--- config.mk ---
export PLATFORM = asap7
export DESIGN_NAME = instr_fetch_flat
export DESIGN_NICKNAME = d
export VERILOG_FILES = /design/src/rtl/fetch_pkg.sv /design/src/rtl/instr_fetch_if.sv /design/src/rtl/fetch_fifo.sv /design/src/rtl/instr_fetch.sv /design/src/flat_wrapper.sv
export SDC_FILE = /design/constraint.sdc
export NUM_CORES = 1
export LEC_CHECK = 0
export BUFFER_PORTS_ARGS = -buffer_cell BUFx2_ASAP7_75t_R
export CAP_MARGIN = 20
export CORE_ASPECT_RATIO = 1.4
export CORE_UTILIZATION = 30
export CORNER = TC
export DETAILED_ROUTE_END_ITERATION = 7
export PLACE_DENSITY = 0.6
export REMOVE_ABC_BUFFERS = 1
export SYNTH_ARGS = -nofsm -noshare
export SYNTH_HDL_FRONTEND = slang
export SYNTH_SLANG_ARGS = --single-unit
export TNS_END_PERCENT = 100
--- constraint.sdc ---
# times in ps, capacitances in fF
create_clock -name clk -period 536 [get_ports clk]
set_input_delay 107.2 -clock clk [delete_from_list [all_inputs] [get_ports clk]]
set_output_delay 107.2 -clock clk [all_outputs]
set_load 2 [all_outputs]
--- src/rtl/fetch_pkg.sv ---
// Shared constants and FIFO entry type for the instruction fetch unit.
// FETCH_PREDECODE_EN adds per-entry predecode flags to the entry type.
package fetch_pkg;

  localparam int XLEN = 64;

  localparam logic [6:0] OPC_LOAD  = 7'b0000011;
  localparam logic [6:0] OPC_STORE = 7'b0100011;
  localparam logic [6:0] OPC_OP    = 7'b0110011;
  localparam logic [6:0] OPC_OPIMM = 7'b0010011;

`ifdef FETCH_PREDECODE_EN
  typedef struct packed {
    logic is_load;
    logic is_store;
    logic is_alu;
    logic illegal;
  } pdec_t;

  function automatic pdec_t predecode(input logic [31:0] w);
    pdec_t p;
    p.is_load  = (w[6:0] == OPC_LOAD);
    p.is_store = (w[6:0] == OPC_STORE);
    p.is_alu   = (w[6:0] == OPC_OP) || (w[6:0] == OPC_OPIMM);
    p.illegal  = (w[1:0] != 2'b11) || !(p.is_load || p.is_store || p.is_alu);
    return p;
  endfunction
`endif

  typedef struct packed {
    logic [31:0]     instr;
    logic [XLEN-1:0] pc;
`ifdef FETCH_PREDECODE_EN
    pdec_t           pd;
`endif
  } entry_t;

endpackage

--- src/rtl/instr_fetch_if.sv ---
// Instruction memory, decoder and redirect signals of the fetch unit.
// FETCH_PREDECODE_EN adds the predecode flag outputs.
interface instr_fetch_if #(parameter int XLEN = 64);
  logic            imem_en;
  logic [XLEN-1:0] imem_addr;
  logic [31:0]     imem_rdata;
  logic            instr_valid;
  logic [31:0]     instr;
  logic [XLEN-1:0] instr_pc;
  logic            instr_ready;
  logic            redirect_valid;
  logic [XLEN-1:0] redirect_pc;
`ifdef FETCH_PREDECODE_EN
  logic            instr_is_load;
  logic            instr_is_store;
  logic            instr_is_alu;
  logic            instr_illegal;
`endif

  modport master (
    input  imem_rdata, instr_ready, redirect_valid, redirect_pc,
`ifdef FETCH_PREDECODE_EN
    output instr_is_load, instr_is_store, instr_is_alu, instr_illegal,
`endif
    output imem_en, imem_addr, instr_valid, instr, instr_pc
  );

  modport slave (
    output imem_rdata, instr_ready, redirect_valid, redirect_pc,
`ifdef FETCH_PREDECODE_EN
    input  instr_is_load, instr_is_store, instr_is_alu, instr_illegal,
`endif
    input  imem_en, imem_addr, instr_valid, instr, instr_pc
  );
endinterface

--- src/rtl/fetch_fifo.sv ---
// Prefetch FIFO with a registered head copy; flush empties it in one cycle.
module fetch_fifo #(
  parameter int  DEPTH = 4,
  parameter type T     = logic,
  localparam int AW    = $clog2(DEPTH),
  localparam int CW    = $clog2(DEPTH + 1)
) (
  input  logic          clk,
  input  logic          rst_n,
  input  logic          push,
  input  T              wdata,
  input  logic          pop,
  input  logic          flush,
  output logic [CW-1:0] count,
  output T              head,
  output logic          head_vld
);

  T               mem [DEPTH];
  logic [AW-1:0]  rd_ptr, wr_ptr, rd_nxt;
  logic [CW-1:0]  rest, count_nxt;
  T               head_nxt;

  // Entries left after the pop decide whether the new head comes from
  // storage or is the word being pushed right now.
  always_comb begin
    rd_nxt    = rd_ptr + AW'(pop);
    rest      = count - CW'(pop);
    count_nxt = rest + CW'(push);
    head_nxt  = head;
    if (rest != '0)  head_nxt = mem[rd_nxt];
    else if (push)   head_nxt = wdata;
  end

  always_ff @(posedge clk or negedge rst_n) begin
    if (!rst_n) begin
      rd_ptr   <= '0;
      wr_ptr   <= '0;
      count    <= '0;
      head     <= '0;
      head_vld <= 1'b0;
    end else if (flush) begin
      rd_ptr   <= '0;
      wr_ptr   <= '0;
      count    <= '0;
      head_vld <= 1'b0;
    end else begin
      rd_ptr   <= rd_nxt;
      if (push) wr_ptr <= wr_ptr + AW'(1);
      count    <= count_nxt;
      head     <= head_nxt;
      head_vld <= (count_nxt != '0);
    end
  end

  always_ff @(posedge clk) begin
    if (push && !flush) mem[wr_ptr] <= wdata;
  end

`ifndef SYNTHESIS
  a_no_overflow: assert property (@(posedge clk) disable iff (!rst_n)
    push |-> (pop || count < CW'(DEPTH)));
`endif

endmodule

--- src/rtl/instr_fetch.sv ---
// Instruction fetch: PC, request issue to a 1-cycle imem, squash on redirect.
// FETCH_PREDECODE_EN adds load/store/alu/illegal flags aligned with instr.
module instr_fetch #(
  parameter int              XLEN     = fetch_pkg::XLEN,
  parameter logic [XLEN-1:0] RESET_PC = '0,
  parameter int              DEPTH    = 4
) (
  input  logic           clk,
  input  logic           rst_n,
  instr_fetch_if.master  bus
);
  import fetch_pkg::*;

  localparam int CW = $clog2(DEPTH + 1);

  logic [XLEN-1:0] fetch_pc, resp_pc;
  logic            inflight;
  logic [CW-1:0]   count;
  logic [CW:0]     occ;
  logic            pop, push, issue;
  entry_t          wentry, head;
  logic            head_vld;

  assign pop = head_vld & bus.instr_ready;

  // Slots already committed (stored + in flight) after this cycle's pop.
  assign occ   = {1'b0, count} + (CW+1)'(inflight) - (CW+1)'(pop);
  assign issue = rst_n & ~bus.redirect_valid & (occ < (CW+1)'(DEPTH));
  assign push  = inflight & ~bus.redirect_valid;

  assign bus.imem_en   = issue;
  assign bus.imem_addr = fetch_pc;

  always_ff @(posedge clk or negedge rst_n) begin
    if (!rst_n) begin
      fetch_pc <= RESET_PC;
      resp_pc  <= '0;
      inflight <= 1'b0;
    end else begin
      inflight <= issue;
      if (issue) resp_pc <= fetch_pc;
      if (bus.redirect_valid) fetch_pc <= {bus.redirect_pc[XLEN-1:2], 2'b00};
      else if (issue)         fetch_pc <= fetch_pc + XLEN'(4);
    end
  end

  always_comb begin
    wentry       = '0;
    wentry.instr = bus.imem_rdata;
    wentry.pc    = resp_pc;
`ifdef FETCH_PREDECODE_EN
    wentry.pd    = predecode(bus.imem_rdata);
`endif
  end

  fetch_fifo #(.DEPTH(DEPTH), .T(entry_t)) u_fifo (
    .clk      (clk),
    .rst_n    (rst_n),
    .push     (push),
    .wdata    (wentry),
    .pop      (pop),
    .flush    (bus.redirect_valid),
    .count    (count),
    .head     (head),
    .head_vld (head_vld)
  );

  assign bus.instr_valid = head_vld;
  assign bus.instr       = head.instr;
  assign bus.instr_pc    = head.pc;
`ifdef FETCH_PREDECODE_EN
  assign bus.instr_is_load  = head.pd.is_load;
  assign bus.instr_is_store = head.pd.is_store;
  assign bus.instr_is_alu   = head.pd.is_alu;
  assign bus.instr_illegal  = head.pd.illegal;
`endif

endmodule

--- src/flat_wrapper.sv ---
// flat-port wrapper written by rule: the top's interface ports become plain ports
module instr_fetch_flat import fetch_pkg::*;
#(
  parameter int              XLEN     = fetch_pkg::XLEN,
  parameter logic [XLEN-1:0] RESET_PC = '0,
  parameter int              DEPTH    = 4
)
  (clk, rst_n, bus_imem_rdata, bus_instr_ready, bus_redirect_valid, bus_redirect_pc, bus_imem_en, bus_imem_addr, bus_instr_valid, bus_instr, bus_instr_pc);
  instr_fetch_if #(.XLEN(XLEN)) bus_i ();
  input  logic clk;
  input  logic rst_n;
  input wire logic [$bits(bus_i.imem_rdata)-1:0] bus_imem_rdata;
  input wire logic [$bits(bus_i.instr_ready)-1:0] bus_instr_ready;
  input wire logic [$bits(bus_i.redirect_valid)-1:0] bus_redirect_valid;
  input wire logic [$bits(bus_i.redirect_pc)-1:0] bus_redirect_pc;
  output wire logic [$bits(bus_i.imem_en)-1:0] bus_imem_en;
  output wire logic [$bits(bus_i.imem_addr)-1:0] bus_imem_addr;
  output wire logic [$bits(bus_i.instr_valid)-1:0] bus_instr_valid;
  output wire logic [$bits(bus_i.instr)-1:0] bus_instr;
  output wire logic [$bits(bus_i.instr_pc)-1:0] bus_instr_pc;
  assign bus_i.imem_rdata = bus_imem_rdata;
  assign bus_i.instr_ready = bus_instr_ready;
  assign bus_i.redirect_valid = bus_redirect_valid;
  assign bus_i.redirect_pc = bus_redirect_pc;
  assign bus_imem_en = bus_i.imem_en;
  assign bus_imem_addr = bus_i.imem_addr;
  assign bus_instr_valid = bus_i.instr_valid;
  assign bus_instr = bus_i.instr;
  assign bus_instr_pc = bus_i.instr_pc;
  instr_fetch #(.XLEN(XLEN), .RESET_PC(RESET_PC), .DEPTH(DEPTH)) u_core (.clk(clk), .rst_n(rst_n), .bus(bus_i));
endmodule
## Yosys cells after proc, flatten, opt, wreduce, memory -nomap -nowiden

Memory sizes are Yosys's and may differ from the RTL's.
Cells that the tools add are included.

- Register bits: 233
- Logic and storage cells: 42
- Input bits: 100
- Output and inout port bits: 162
- Bits in writable memories: 384
- Memories: 1

- Bitwise operators: 5
- Multiplexer cells: 11
- Reductions and logical operators: 8
- Magnitude comparators: 1
- Add/subtract/negate cells: 7

Memory list:

| memory | words | bits a word | rd ports | clocked after memory_dff | write ports | RTL line | source |
|---|---|---|---|---|---|---|---|
| u_core.u_fifo.mem | 4 | 96 | 1 | 0 | 1 | fetch_fifo.sv:19 | `T mem [DEPTH];` |

Operator list:

| kind | number |
|---|---|
| two-way mux 96 bit | 2 |
| two-way mux 64 bit | 2 |
| adder 64 x 3 -> 64 bit, second input constant | 1 |
| two-way mux 2 bit | 3 |
| nonzero test 2 bit | 3 |
| nonzero test 3 bit | 2 |
| adder 3 x 1 -> 4 bit | 1 |
| bitwise AND 1 bit | 4 |
| < comparator 4 x 3 -> 1 bit, second input constant | 1 |
| subtractor 4 x 1 -> 4 bit | 1 |
| adder 3 x 1 -> 3 bit | 1 |
| two-way mux 1 bit | 3 |
| two-way mux 3 bit | 1 |
| subtractor 3 x 1 -> 3 bit | 1 |
| adder 2 x 1 -> 2 bit | 1 |
| adder 2 x 1 -> 2 bit, second input constant | 1 |
| AND reduction 2 bit | 1 |
| logical AND 1 bit | 1 |
| zero test 1 bit | 1 |
| inverter 1 bit | 1 |

## Logic depth before layout (Yosys ltp)

Gate-level depths: netlist (run 1).

- Depth in word-level cells: 6
- Mapped depth: 10
- Mapped depth without buffers: 7

## Hierarchy

Synthesis (run 1) repeated with hierarchy kept, for this count alone.

- Cell total of the unflattened synthesis: 3271
- Area, all modules: 441.176 um2

Modules (own cells, without submodules):

| module | cells an instance | instances | seq. area each (um2) | area an instance (um2) |
|---|---|---|---|---|
| fetch_fifo | 2480 | 1 | 151.399 | 337.148 |
| instr_fetch | 791 | 1 | 47.385 | 104.028 |

## Least setup slack after synthesis (run 1)

Ideal clock, no wire load.

- Kind: input to output
- From: in bus_instr_ready
- To: out bus_imem_en
- Cell stages on the path: 7
- Buffers on the path: 2
- Setup slack: 128.7 ps
- Required time: 428.8 ps
- Arrival: 300.1 ps
- Path through: INVx1 OA31x2 AO211x2 OR3x1 BUFx3 INVx1 BUFx2

- Word-level cells in the longest chain between the ends: 4

Ends and longest elaborated chain:

| what | RTL line | source |
|---|---|---|
| from (decl) | flat_wrapper.sv:13 | `input wire logic [$bits(bus_i.instr_ready)-1:0] bus_instr_ready;` |
| bitwise AND 1 bit | instr_fetch.sv:24 | `assign pop = head_vld & bus.instr_ready;` |
| subtractor 4 x 1 -> 4 bit | instr_fetch.sv:27 | `assign occ = {1'b0, count} + (CW+1)'(inflight) - (CW+1)'(pop);` |
| < comparator 4 x 3 -> 1 bit | instr_fetch.sv:28 | `assign issue = rst_n & ~bus.redirect_valid & (occ < (CW+1)'(DEPTH));` |
| bitwise AND 1 bit | instr_fetch.sv:28 |  |
| to (decl) | flat_wrapper.sv:16 | `output wire logic [$bits(bus_i.imem_en)-1:0] bus_imem_en;` |

Every way passes these cells.

## Worst setup path in the final report (run 1)

- From: reg u_core.u_fifo.head_vld
- To: out bus_imem_en

- Word-level cells in the longest chain between the ends: 4

Ends and longest elaborated chain:

| what | RTL line | source |
|---|---|---|
| from (decl) | fetch_fifo.sv:16 | `output logic head_vld` |
| from (signal assigned) | fetch_fifo.sv:52 | `head_vld <= (count_nxt != '0);` |
| bitwise AND 1 bit | instr_fetch.sv:24 |  |
| subtractor 4 x 1 -> 4 bit | instr_fetch.sv:27 |  |
| < comparator 4 x 3 -> 1 bit | instr_fetch.sv:28 |  |
| bitwise AND 1 bit | instr_fetch.sv:28 |  |

Every way passes these cells.

==> flow_summary.ini, run 1 <==
[setup_path]
crit_chain = INVx2 > AND4x1 > AO211x2 > OR3x1 > INVx1 > BUFx2
r2r-start = u_core.u_fifo.head_vld$_DFF_PN0_
crit_arrival_ps = 372
cpPeakStageDelay_ps = 87
crit_end = bus_imem_en
cpMaxStageDelayCell = DFFASRHQNx1
r2r_cells = 6
r2r_slack_ps = 103
startpoint_type = register
crit_path_end_kind = output port
r2r-end = u_core.u_fifo.head[71]$_DFFE_PN0P_
critPathKind = reg -> out
crit_start = u_core.u_fifo.head_vld$_DFF_PN0_
cp_max_fo = 7
worst_ep_required_time_ps = 429

[sta]
slew_headroom_pct = 19.8
setup_violations = 0
report.final.slew_viol_count = 0
fin_hold_ws_ps = 28.9
fin_crit_sh_pct = 89.4
rsz0062_at_grt = no
clock_skew_ps = 9.18
fmax_ghz = 2.09
min_period_ps = 479
tightest_slew_ps = 257
hold_violations = 0

[logic_synthesis]
syn-cell-area_um2 = 427
synth-seq-cells = 603
seq_area_frac_synth_pct = 45.8
synth_area_leaders = DFFHQNx1 26%, DFFASRHQNx1 20%, AOI21x1 7.1%
synth_ff_type = DFFHQNx1
synth_top_area_share_pct = 25.7
yosys-top-cells-count = 376 x DFFHQNx1, 313 x AO21x1, 281 x AND2x2, 259 x AOI21x1, 246 x BUFx2
netlist-cell-type-count = 37
yosys_warnings = 1
synth_most_common_cell = DFFHQNx1
yosys.area.top_type = DFFHQNx1
syn_inst = 2921
async_flop_share_pct = 37.6
synth_area_per_cell_um2 = 0.146

[clock_network]
cts_max_level = 2
path_clk_slew_ps = 18
cts.repair.resized = 0
cts_root_buf = BUFx16f
clock_latency_ps = 85
cts_hold_buf = 0
post_cts.repair.setup_buffers = 0
cts_tree = built
cts_sinks = 603
cts_buffer_depth = 3
cts_buffers = 34

[die]
die_w_um = 33.9
rows = 165
core-area_um2 = 1420
die_y_um = 46.6
io_pins = 262
die_area_um2 = 1580
initial_core_util_pct = 30.1

[routing]
drc_errors = 0
m4_length_um = 1010
drt-m2-wl_um = 4530
routed_wirelength_um = 11400
drt_iter0_drc = 610
viasPerCell = 7.97
dr_wl_m3_um = 5570
vias = 29400
post_drt_wl_per_cell_um = 3.08
ant_nets = 0
drtPass1Iterations = 4

[outcome]
status = completed

[pwr]
power_mw = 5.75
clkPwrFrac_pct = 21.0
ir_drop_mv = 5.19
power_switching_mw = 1.97
comb_power_share_pct = 35.0
seq_power_share_pct = 44.0
power_density_nw_per_um2 = 12100
p_int_mw = 3.78
sw_frac_of_total_pct = 34.2
p_leak_nw = 381

[job]
maxCapViolations = 0

[global_route]
grt_pass1_vias = 26100
grt_pass1_wl_um = 16400
grt_overflow_total = 0
grt_usage_pct = 8.38
grt_max_degree = 125

[place]
place.gp.congestion = 0.536
placed_area_um2 = 457
post-dp-hpwl_um = 7030
port_buffers = 255
place_inst = 3625

[layout]
post-route-util_pct = 33.5
fin_cells = 3686
diodes = 0
area_growth_pct = 11.2
fill_cells = 6439
post_route_cells_drive_above_1_share_pct = 29.9
final_area_um2 = 475
final_nets = 3348

[worst_hold_path]
hp-class = in -> async
[power groups by stage]
| stage | Combinational (mW) | Sequential [mW] | Clock, mW |
|---|---|---|---|
| floorplan | 1.64 | 2.51 | 0 |
| global placement | 2.01 | 2.57 | 0 |
| detailed placement | 2.02 | 2.58 | 0 |
| CTS | 2.02 | 2.54 | 1.22 |
| global route | 2.11 | 2.57 | 1.26 |
| finish | 2.01 | 2.53 | 1.21 |
[cell families after synthesis]
family / synth area share, %
compound gates: 30.2
flops: 45.8
simple gates: 17.2
other cells: 0.0205
xor+xnor: 0.642
buf+inv: 6.13
[per-stage QoR]
stage	setup TNS, ps	setup WS (ps)
after CTS	0	43.4
after floorplan	-174446	-1174
after global routing	0	38.2
final	0	56.7
after detailed placement	0	80.7
after global placement	0	82.8
[area by class of cell]
cell class                      count  area [um^2]  area share [%]
Clock buffer                       50         16.9            3.55
Multi-Input combinational cell   1888          205            43.2
Timing Repair Buffer              313         26.2            5.50
Sequential cell                   603          196            41.2
Tap cell                          413         12.0            2.53
Tie cell                          231         10.1            2.13
Inverter                          177         7.77            1.64
Clock inverter                     11         1.30           0.273
[sequential cells by signal (all words and copies together) (netlist names)]
register and flops:
u_core.u_fifo.wr_ptr 2, u_core.u_fifo.rd_ptr 2, u_core.inflight 1, u_core.bus.imem_addr 62
u_core.u_fifo.head 94, u_core.resp_pc 62, u_core.u_fifo.count 3, u_core.u_fifo.mem 376
u_core.u_fifo.head_vld 1
[worst min-delay path by stage]
stage                                             from                                    to  slack, ps  depth (start not counted)
finish                                           rst_n  u_core.bus.imem_addr[62]$_DFFE_PN0P_         29                          1
global placement    u_core.u_fifo.mem[1][38]$_DFFE_PP_    u_core.u_fifo.mem[1][38]$_DFFE_PP_         52                          1
global route                                     rst_n  u_core.bus.imem_addr[63]$_DFFE_PN0P_         22                          1
floorplan           u_core.u_fifo.mem[1][10]$_DFFE_PP_    u_core.u_fifo.mem[1][10]$_DFFE_PP_         51                          1
CTS                                              rst_n  u_core.bus.imem_addr[63]$_DFFE_PN0P_         23                          1
detailed placement  u_core.u_fifo.mem[1][59]$_DFFE_PP_    u_core.u_fifo.mem[1][59]$_DFFE_PP_         52                          1
[layer usage]
layer	vias up	track usage, %	share of wire (%)
M7	-	0	0
M6	0	0	0
M5	0	1.37	2.2
M4	177	2.00	8.8
M3	1550	17.5	49
M2	17000	19.7	40
M1	10600	-	-
[cells in the final DEF, fill, tap and decap left out, types with 15 or more instances in the layout]
cell type,n
BUFx6f,15
OR3x1,50
AO211x2,95
BUFx24,32
DFFHQNx1,376
OAI21x1,52
NAND2x1,65
OR4x1,42
OA211x2,103
BUFx3,32
DFFASRHQNx1,227
INVx1,175
AO21x1,312
NOR2x1,145
OAI22x1,98
AND3x1,205
AOI21x1,259
OA21x2,71
AND2x2,281
BUFx2,259
TIEHIx1,227
[critical path, delay by kind of cell (launching register included)]
kind,cells,cell delay [ps]
and+or+nand+nor,2,69
buffers and inverters,3,86
DFF,1,87
AOI/OAI and AO/OA,1,41
No activity file was read; power rests on OpenSTA's default activity.
==> inputs of run 2 (changes only) <==
--- a/config.mk
+++ b/config.mk
@@ -6,4 +6,6 @@
 export NUM_CORES = 1
 export LEC_CHECK = 0
+export ABC_AREA = 1
+export ABC_CLOCK_PERIOD_IN_PS = 536
 export BUFFER_PORTS_ARGS = -buffer_cell BUFx2_ASAP7_75t_R
 export CAP_MARGIN = 20
==> constraint.sdc (replaced) <==
# times in ps, capacitances in fF
create_clock -name clk -period 536 [get_ports clk]
set_input_delay 53.6 -clock clk [delete_from_list [all_inputs] [get_ports clk]]
set_output_delay 53.6 -clock clk [all_outputs]
set_load 2 [all_outputs]
==> run 2 against run 1 <==
Critical path type unchanged; synthesized cell count grew 28%; register-to-register slack got worse by 19 ps; largest cell class unchanged; largest power group is now combinational cells; clock-buffer cell count increased by 5; sequential power decreased by 5%; total power rose by 11%; clock skew is 3.2 ps higher; critical endpoint unchanged; cell count rose by 25%.
==> flow_summary.ini, run 2 <==
[outcome]
status = completed

[pwr]
p_leak_nw = 399
power_mw = 6.39
clkPwrFrac_pct = 20.0
power_density_nw_per_um2 = 11800
sw_frac_of_total_pct = 38.3
p_int_mw = 3.94
comb_power_share_pct = 42.4
seq_power_share_pct = 37.6
power_switching_mw = 2.45
ir_drop_mv = 4.63

[die]
die_y_um = 49.5
die_w_um = 35.9
initial_core_util_pct = 30.2
io_pins = 262
rows = 175
core-area_um2 = 1600
die_area_um2 = 1780

[sta]
tightest_slew_ps = 293
fmax_ghz = 2.06
min_period_ps = 486
report.final.slew_viol_count = 0
slew_headroom_pct = 8.34
rsz0062_at_grt = no
fin_crit_sh_pct = 90.7
setup_violations = 0
clock_skew_ps = 12.4
setup_ws_ps = 49.9
hold_violations = 0

[place]
dp_worst_setup_slack_ps = 88.4
port_buffers = 255
post-dp-hpwl_um = 8250
place.gp.congestion = 0.566

[logic_synthesis]
synth-seq-cells = 603
netlist-cell-type-count = 29
synth_area_per_cell_um2 = 0.130
synth_top_area_share_pct = 22.7
syn_inst = 3728
synth_ff_type = DFFHQNx1
seq_area_frac_synth_pct = 40.4
yosys.area.top_type = DFFHQNx1
synth_most_common_cell = NOR2x1
async_flop_share_pct = 37.6
yosys_warnings = 1
syn-cell-area_um2 = 484
synth_area_leaders = DFFHQNx1 23%, DFFASRHQNx1 18%, NOR2x1 13%
yosys-top-cells-count = 718 x NOR2x1, 384 x NAND2x1, 378 x AO21x1, 376 x DFFHQNx1, 279 x AOI21x1

[layout]
largest_reg_flops = 376
largest-register = u_core.u_fifo.mem
area_growth_pct = 11.5
post-route-util_pct = 33.7
final_nets = 4231
layout_commonest_cell = NOR2x1
diodes = 0
post_route_cells_drive_above_1_share_pct = 17.1
final_cell_mix = 718 x NOR2x1, 384 x NAND2x1, 378 x AO21x1
top_regs = u_core.u_fifo.mem x376, u_core.u_fifo.head x94

[routing]
drtPass1Iterations = 4
vias = 33100
ant_nets = 0
viasPerCell = 7.21
drc_errors = 0
drt_iter0_drc = 534
routed_wirelength_um = 12500
post_drt_wl_per_cell_um = 2.72

[global_route]
grt_max_degree = 114
grt_pass1_vias = 29800
grt_usage_pct = 8.29
grt_overflow_total = 0
grt_pass1_wl_um = 18300

[clock_network]
path_clk_slew_ps = 23
cts_tree = built
cts_sinks = 603
cts_max_level = 2
clock_latency_ps = 90
cts.repair.resized = 0
cts_buffer_depth = 3
cts_buffers = 35
cts_root_buf = BUFx16f

[setup_path]
worst_ep_required_time_ps = 482
crit_path_end_kind = output port
critPathKind = reg -> out
r2r-start = u_core.u_fifo.head_vld$_DFF_PN0_
cp_max_fo = 33
startpoint_type = register
crit_start = u_core.u_fifo.count[0]$_DFF_PN0_
crit_arrival_ps = 433

[job]
maxCapViolations = 0

[worst_hold_path]
hold_start = bus_redirect_pc[28]
hp-class = in -> reg
-- run 2: cell types whose count changed in the layout (fill, tap and decap cells not counted), sizes merged, moves of 85 or more --
cell and delta:
AOI211 +85, OAI22 -98, OAI21 +222, OA211 -103, NOR2 +575, AO211 -95, BUF +120, AND3 -106
NAND2 +319, AND2 -207
-- run 2: worst max-delay path: stages, from the launching register on --
cell and delay [ps]:
DFFASRHQNx1 84, INVx1 23, OAI21x1 17, BUFx3 42
OAI21x1 27, AOI21x1 15, OAI21x1 19, NOR2x1 35
BUFx6f 44, BUFx2 31
-- run 2: path summary, 6_finish.rpt --
path | to | cells past startpoint | slack (ps)
worst min-delay path | u_core.bus.imem_addr[28]$_DFFE_PN0P_ | 5 | 11
min in group asynchronous | u_core.u_fifo.head[32]$_DFFE_PN0P_ | 4 | 20
worst max register to register | u_core.u_fifo.head[82]$_DFFE_PN0P_ | 7 | 84
worst max-delay path | bus_imem_en | 9 | 50
max in group asynchronous | u_core.bus.imem_addr[52]$_DFFE_PN0P_ | 6 | 293
worst min register to register | u_core.resp_pc[7]$_DFFE_PN0P_ | 1 | 64
-- run 2: what timing repair did --
| item | in CTS | in global routing |
|---|---|---|
| endpoints found under the hold margin | 228 | 0 |
| endpoints found under the setup margin | 0 | 0 |
| setup buffers | 0 | 0 |
| hold buffers | 103 | 0 |
-- run 2: power groups by stage --
stage,Sequential [mW],Combinational (mW),Clock (mW)
6_report,2.41,2.71,1.28
5_1_grt,2.43,2.87,1.33
4_1_cts,2.41,2.74,1.30
3_5_place_dp,2.45,2.71,0
3_3_place_gp,2.45,2.70,0
2_1_floorplan,2.40,2.16,0
-- run 2: per-stage QoR --
| stage | instance area (um^2) | hold slack [ps] | setup TNS (ps) | std cells |
|---|---|---|---|---|
| after CTS | 540 | 0.189 | 0 | 4595 |
| after global routing | 540 | 2.06 | 0 | 4595 |
| final | 540 | 10.6 | 0 | 4595 |
| after detailed placement | 512 | 66.3 | 0 | 4429 |
| after global placement | 512 | 65.6 | 0 | 4429 |
| after floorplan | 472 | 32.4 | -508341 | 3666 |
-- run 2: cells by family after synthesis --
logic type / Yosys count / share of synthesized area [%]
AND/OR/NAND/NOR: 1511 / 27.7
AO/OA/AOI/OAI: 1031 / 23.7
flip-flops: 603 / 40.4
buffers and inverters: 543 / 6.85
XOR/XNOR: 38 / 1.26
other: 2 / 0.0181
-- run 2: cell type report --
| cell class | instances | area (um^2) |
|---|---|---|
| Inverter | 252 | 11.1 |
| Clock inverter | 8 | 1.53 |
| Fill cell | 7439 | 1060 |
| Multi-Input combinational cell | 2580 | 255 |
| Tap cell | 438 | 12.8 |
| Clock buffer | 55 | 18.4 |
| Tie cell | 231 | 10.1 |
| Timing Repair Buffer | 428 | 35.0 |
| Sequential cell | 603 | 196 |
-- run 2: layer usage --
| layer | wire (um) | GRT usage (%) | vias up |
|---|---|---|---|
| M6 | 2 | 0 | 0 |
| M4 | 1170 | 2.51 | 172 |
| M2 | 5020 | 19.4 | 18800 |
| M5 | 257 | 1.29 | 2 |
| M7 | 0 | 0 | - |
| M3 | 6070 | 17.1 | 1482 |
| M1 | - | - | 12700 |
==> inputs of run 3 (changes only) <==
- CORE_UTILIZATION: 30 -> 45
- PLACE_DENSITY: 0.6 -> 0.76
- REMOVE_ABC_BUFFERS: 1 -> unset
==> run 3 against run 2 <==
Clock-buffer cell count is 6 lower; non-clock buffer count is 16 higher; flip-flop and latch count stayed put; sequential share of layout area is 0.49 points higher; critical path depth is 1 lower; core utilization is 16 points higher; register-to-register slack better by 13 ps; wire length is 11% lower; cell count is 1.4% lower; global-route usage is 2.6 points higher; largest cell class unchanged.
==> flow_summary.ini, run 3 (synthesis results as in run 2) <==
[global_route]
grt_max_degree = 125
grt_pass1_wl_um = 16900
grt_usage_pct = 10.9
grt_pass1_vias = 30400
grt_overflow_total = 0

[layout]
fin_cells = 4529
post_route_cells_drive_above_1_share_pct = 17.4
top_regs = u_core.u_fifo.mem x376, u_core.u_fifo.head x94
final_area_um2 = 532
area_growth_pct = 10.0
final_cell_mix = 718 x NOR2x1, 399 x BUFx2, 384 x NAND2x1
largest-register = u_core.u_fifo.mem
final_nets = 4246
largest_reg_flops = 376
fill_cells = 5220
diodes = 0
layout_commonest_cell = NOR2x1

[place]
dp_worst_setup_slack_ps = 124
place.gp.congestion = 0.556
post-dp-hpwl_um = 6820
place_inst = 4328
port_buffers = 255
placed_area_um2 = 508

[clock_network]
path_clk_slew_ps = 18
cts_buffers = 34
cts_sinks = 603
cts_max_level = 2
cts_buffer_depth = 3
clock_latency_ps = 96
cts_root_buf = BUFx8
cts.repair.resized = 0
cts_tree = built

[sta]
slew_headroom_pct = 6.67
fin_hold_ws_ps = 6.94
hold_violations = 0
tns_ps = 0
rsz0062_at_grt = no
fin_crit_sh_pct = 88.3
min_period_ps = 473
fmax_ghz = 2.11
tightest_slew_ps = 299
clock_skew_ps = 9.89
setup_ws_ps = 62.7
report.final.slew_viol_count = 0
setup_violations = 0

[die]
rows = 143
die_w_um = 29.7
core-area_um2 = 1070
die_y_um = 40.8
initial_core_util_pct = 45.3
die_area_um2 = 1210
io_pins = 262

[pwr]
power_density_nw_per_um2 = 11400
ir_drop_mv = 5.73
p_leak_nw = 388

[job]
maxCapViolations = 0

[setup_path]
r2r-end = u_core.u_fifo.head[85]$_DFFE_PN0P_
crit_path_end_kind = output port
critPathKind = reg -> out
r2r-start = u_core.u_fifo.head_vld$_DFF_PN0_
cp_max_fo = 33
cpPeakStageDelay_ps = 85
cp_common_cell = OAI21x1
r2r_slack_ps = 96
cp_top_family = buffers and inverters
critPathBufInv = 3
r2r_cells = 8
crit_arrival_ps = 420
crit_chain = INVx1 > OAI21x1 > BUFx3 > OAI21x1 > AOI21x1 > OAI21x1 > NOR2x1 > BUFx2
worst_ep_required_time_ps = 482
cpMaxStageDelayCell = DFFASRHQNx1
startpoint_type = register

[routing]
drt_iter0_drc = 626
drc_errors = 0
ant_nets = 0
routed_wirelength_um = 11100
vias = 33200
drtPass1Iterations = 4
post_drt_wl_per_cell_um = 2.45
viasPerCell = 7.33

[worst_hold_path]
holdPathStages = 5
hold_start = bus_redirect_pc[28]
hp-class = in -> reg
hold-path-endpoint = u_core.bus.imem_addr[28]$_DFFE_PN0P_

[outcome]
status = completed
[run 3: cell count changes in the layout (fill, tap and decap cells not counted), moves of 2 or more]
cell	previous run	this run
INVx6	0	2
INVx3	3	6
BUFx4f	6	3
BUFx10	9	12
BUFx16f	5	30
BUFx8	2	6
BUFx2	363	399
BUFx24	35	3
BUFx6f	28	17
BUFx3	35	23
[run 3: power by group]
part	leakage (nW)	internal (mW)	switching (mW)
Clock	21.6	0.517	0.491
Combinational	243	1.09	1.58
Sequential	123	2.07	0.328
[run 3: area by class of cell]
| class | instances | area [um^2] | share of cell area [%] |
|---|---|---|---|
| Inverter | 252 | 11.1 | 2.09 |
| Tie cell | 231 | 10.1 | 1.90 |
| Clock buffer | 49 | 12.9 | 2.42 |
| Tap cell | 358 | 10.4 | 1.96 |
| Timing Repair Buffer | 444 | 35.5 | 6.67 |
| Clock inverter | 12 | 1.74 | 0.326 |
| Sequential cell | 603 | 196 | 36.8 |
| Multi-Input combinational cell | 2580 | 255 | 47.9 |
[run 3: repair_timing]
action | CTS | global route
hold endpoints to repair | 223 | 1
hold buffers | 139 | 1
setup buffers | 0 | 0
[run 3: worst max path at each step]
stage                                                   start                                   end  slack, ps  cells after the start
after floorplan              u_core.u_fifo.head_vld$_DFF_PN0_    u_core.u_fifo.head[55]$_DFFE_PN0P_        200                      9
after global placement       u_core.u_fifo.head_vld$_DFF_PN0_    u_core.u_fifo.head[53]$_DFFE_PN0P_        129                      8
after detailed placement  u_core.bus.imem_addr[2]$_DFFE_PN0P_  u_core.bus.imem_addr[38]$_DFFE_PN0P_        124                      9
after CTS                    u_core.u_fifo.count[0]$_DFF_PN0_                           bus_imem_en         61                      8
after global routing         u_core.u_fifo.count[0]$_DFF_PN0_                           bus_imem_en         42                      8
final                        u_core.u_fifo.count[0]$_DFF_PN0_                           bus_imem_en         63                      8
[run 3: metrics by stage]
| stage | util (%) | power [mW] |
|---|---|---|
| floorplan | - | 4.68 |
| global placement | 47.5 | 5.08 |
| detailed placement | 47.5 | 5.11 |
| CTS | 49.9 | 6.11 |
| global route | 49.9 | 6.31 |
| finish | 49.9 | 6.09 |
[run 3: metal layers]
| metal | up-vias | GRT usage [%] | wire [um] |
|---|---|---|---|
| M1 | 12700 | - | - |
| M2 | 18400 | 24.9 | 4050 |
| M3 | 1962 | 23.6 | 5670 |
| M4 | 149 | 2.80 | 1190 |
| M5 | 0 | 1.35 | 175 |
| M6 | 0 | 0 | 0 |
| M7 | - | 0 | 0 |
[run 3: tightest hold or removal path, stage by stage]
cell and delay [ps]:
BUFx2 15, BUFx2 17, AND2x2 18, AOI21x1 8, NAND2x1 8
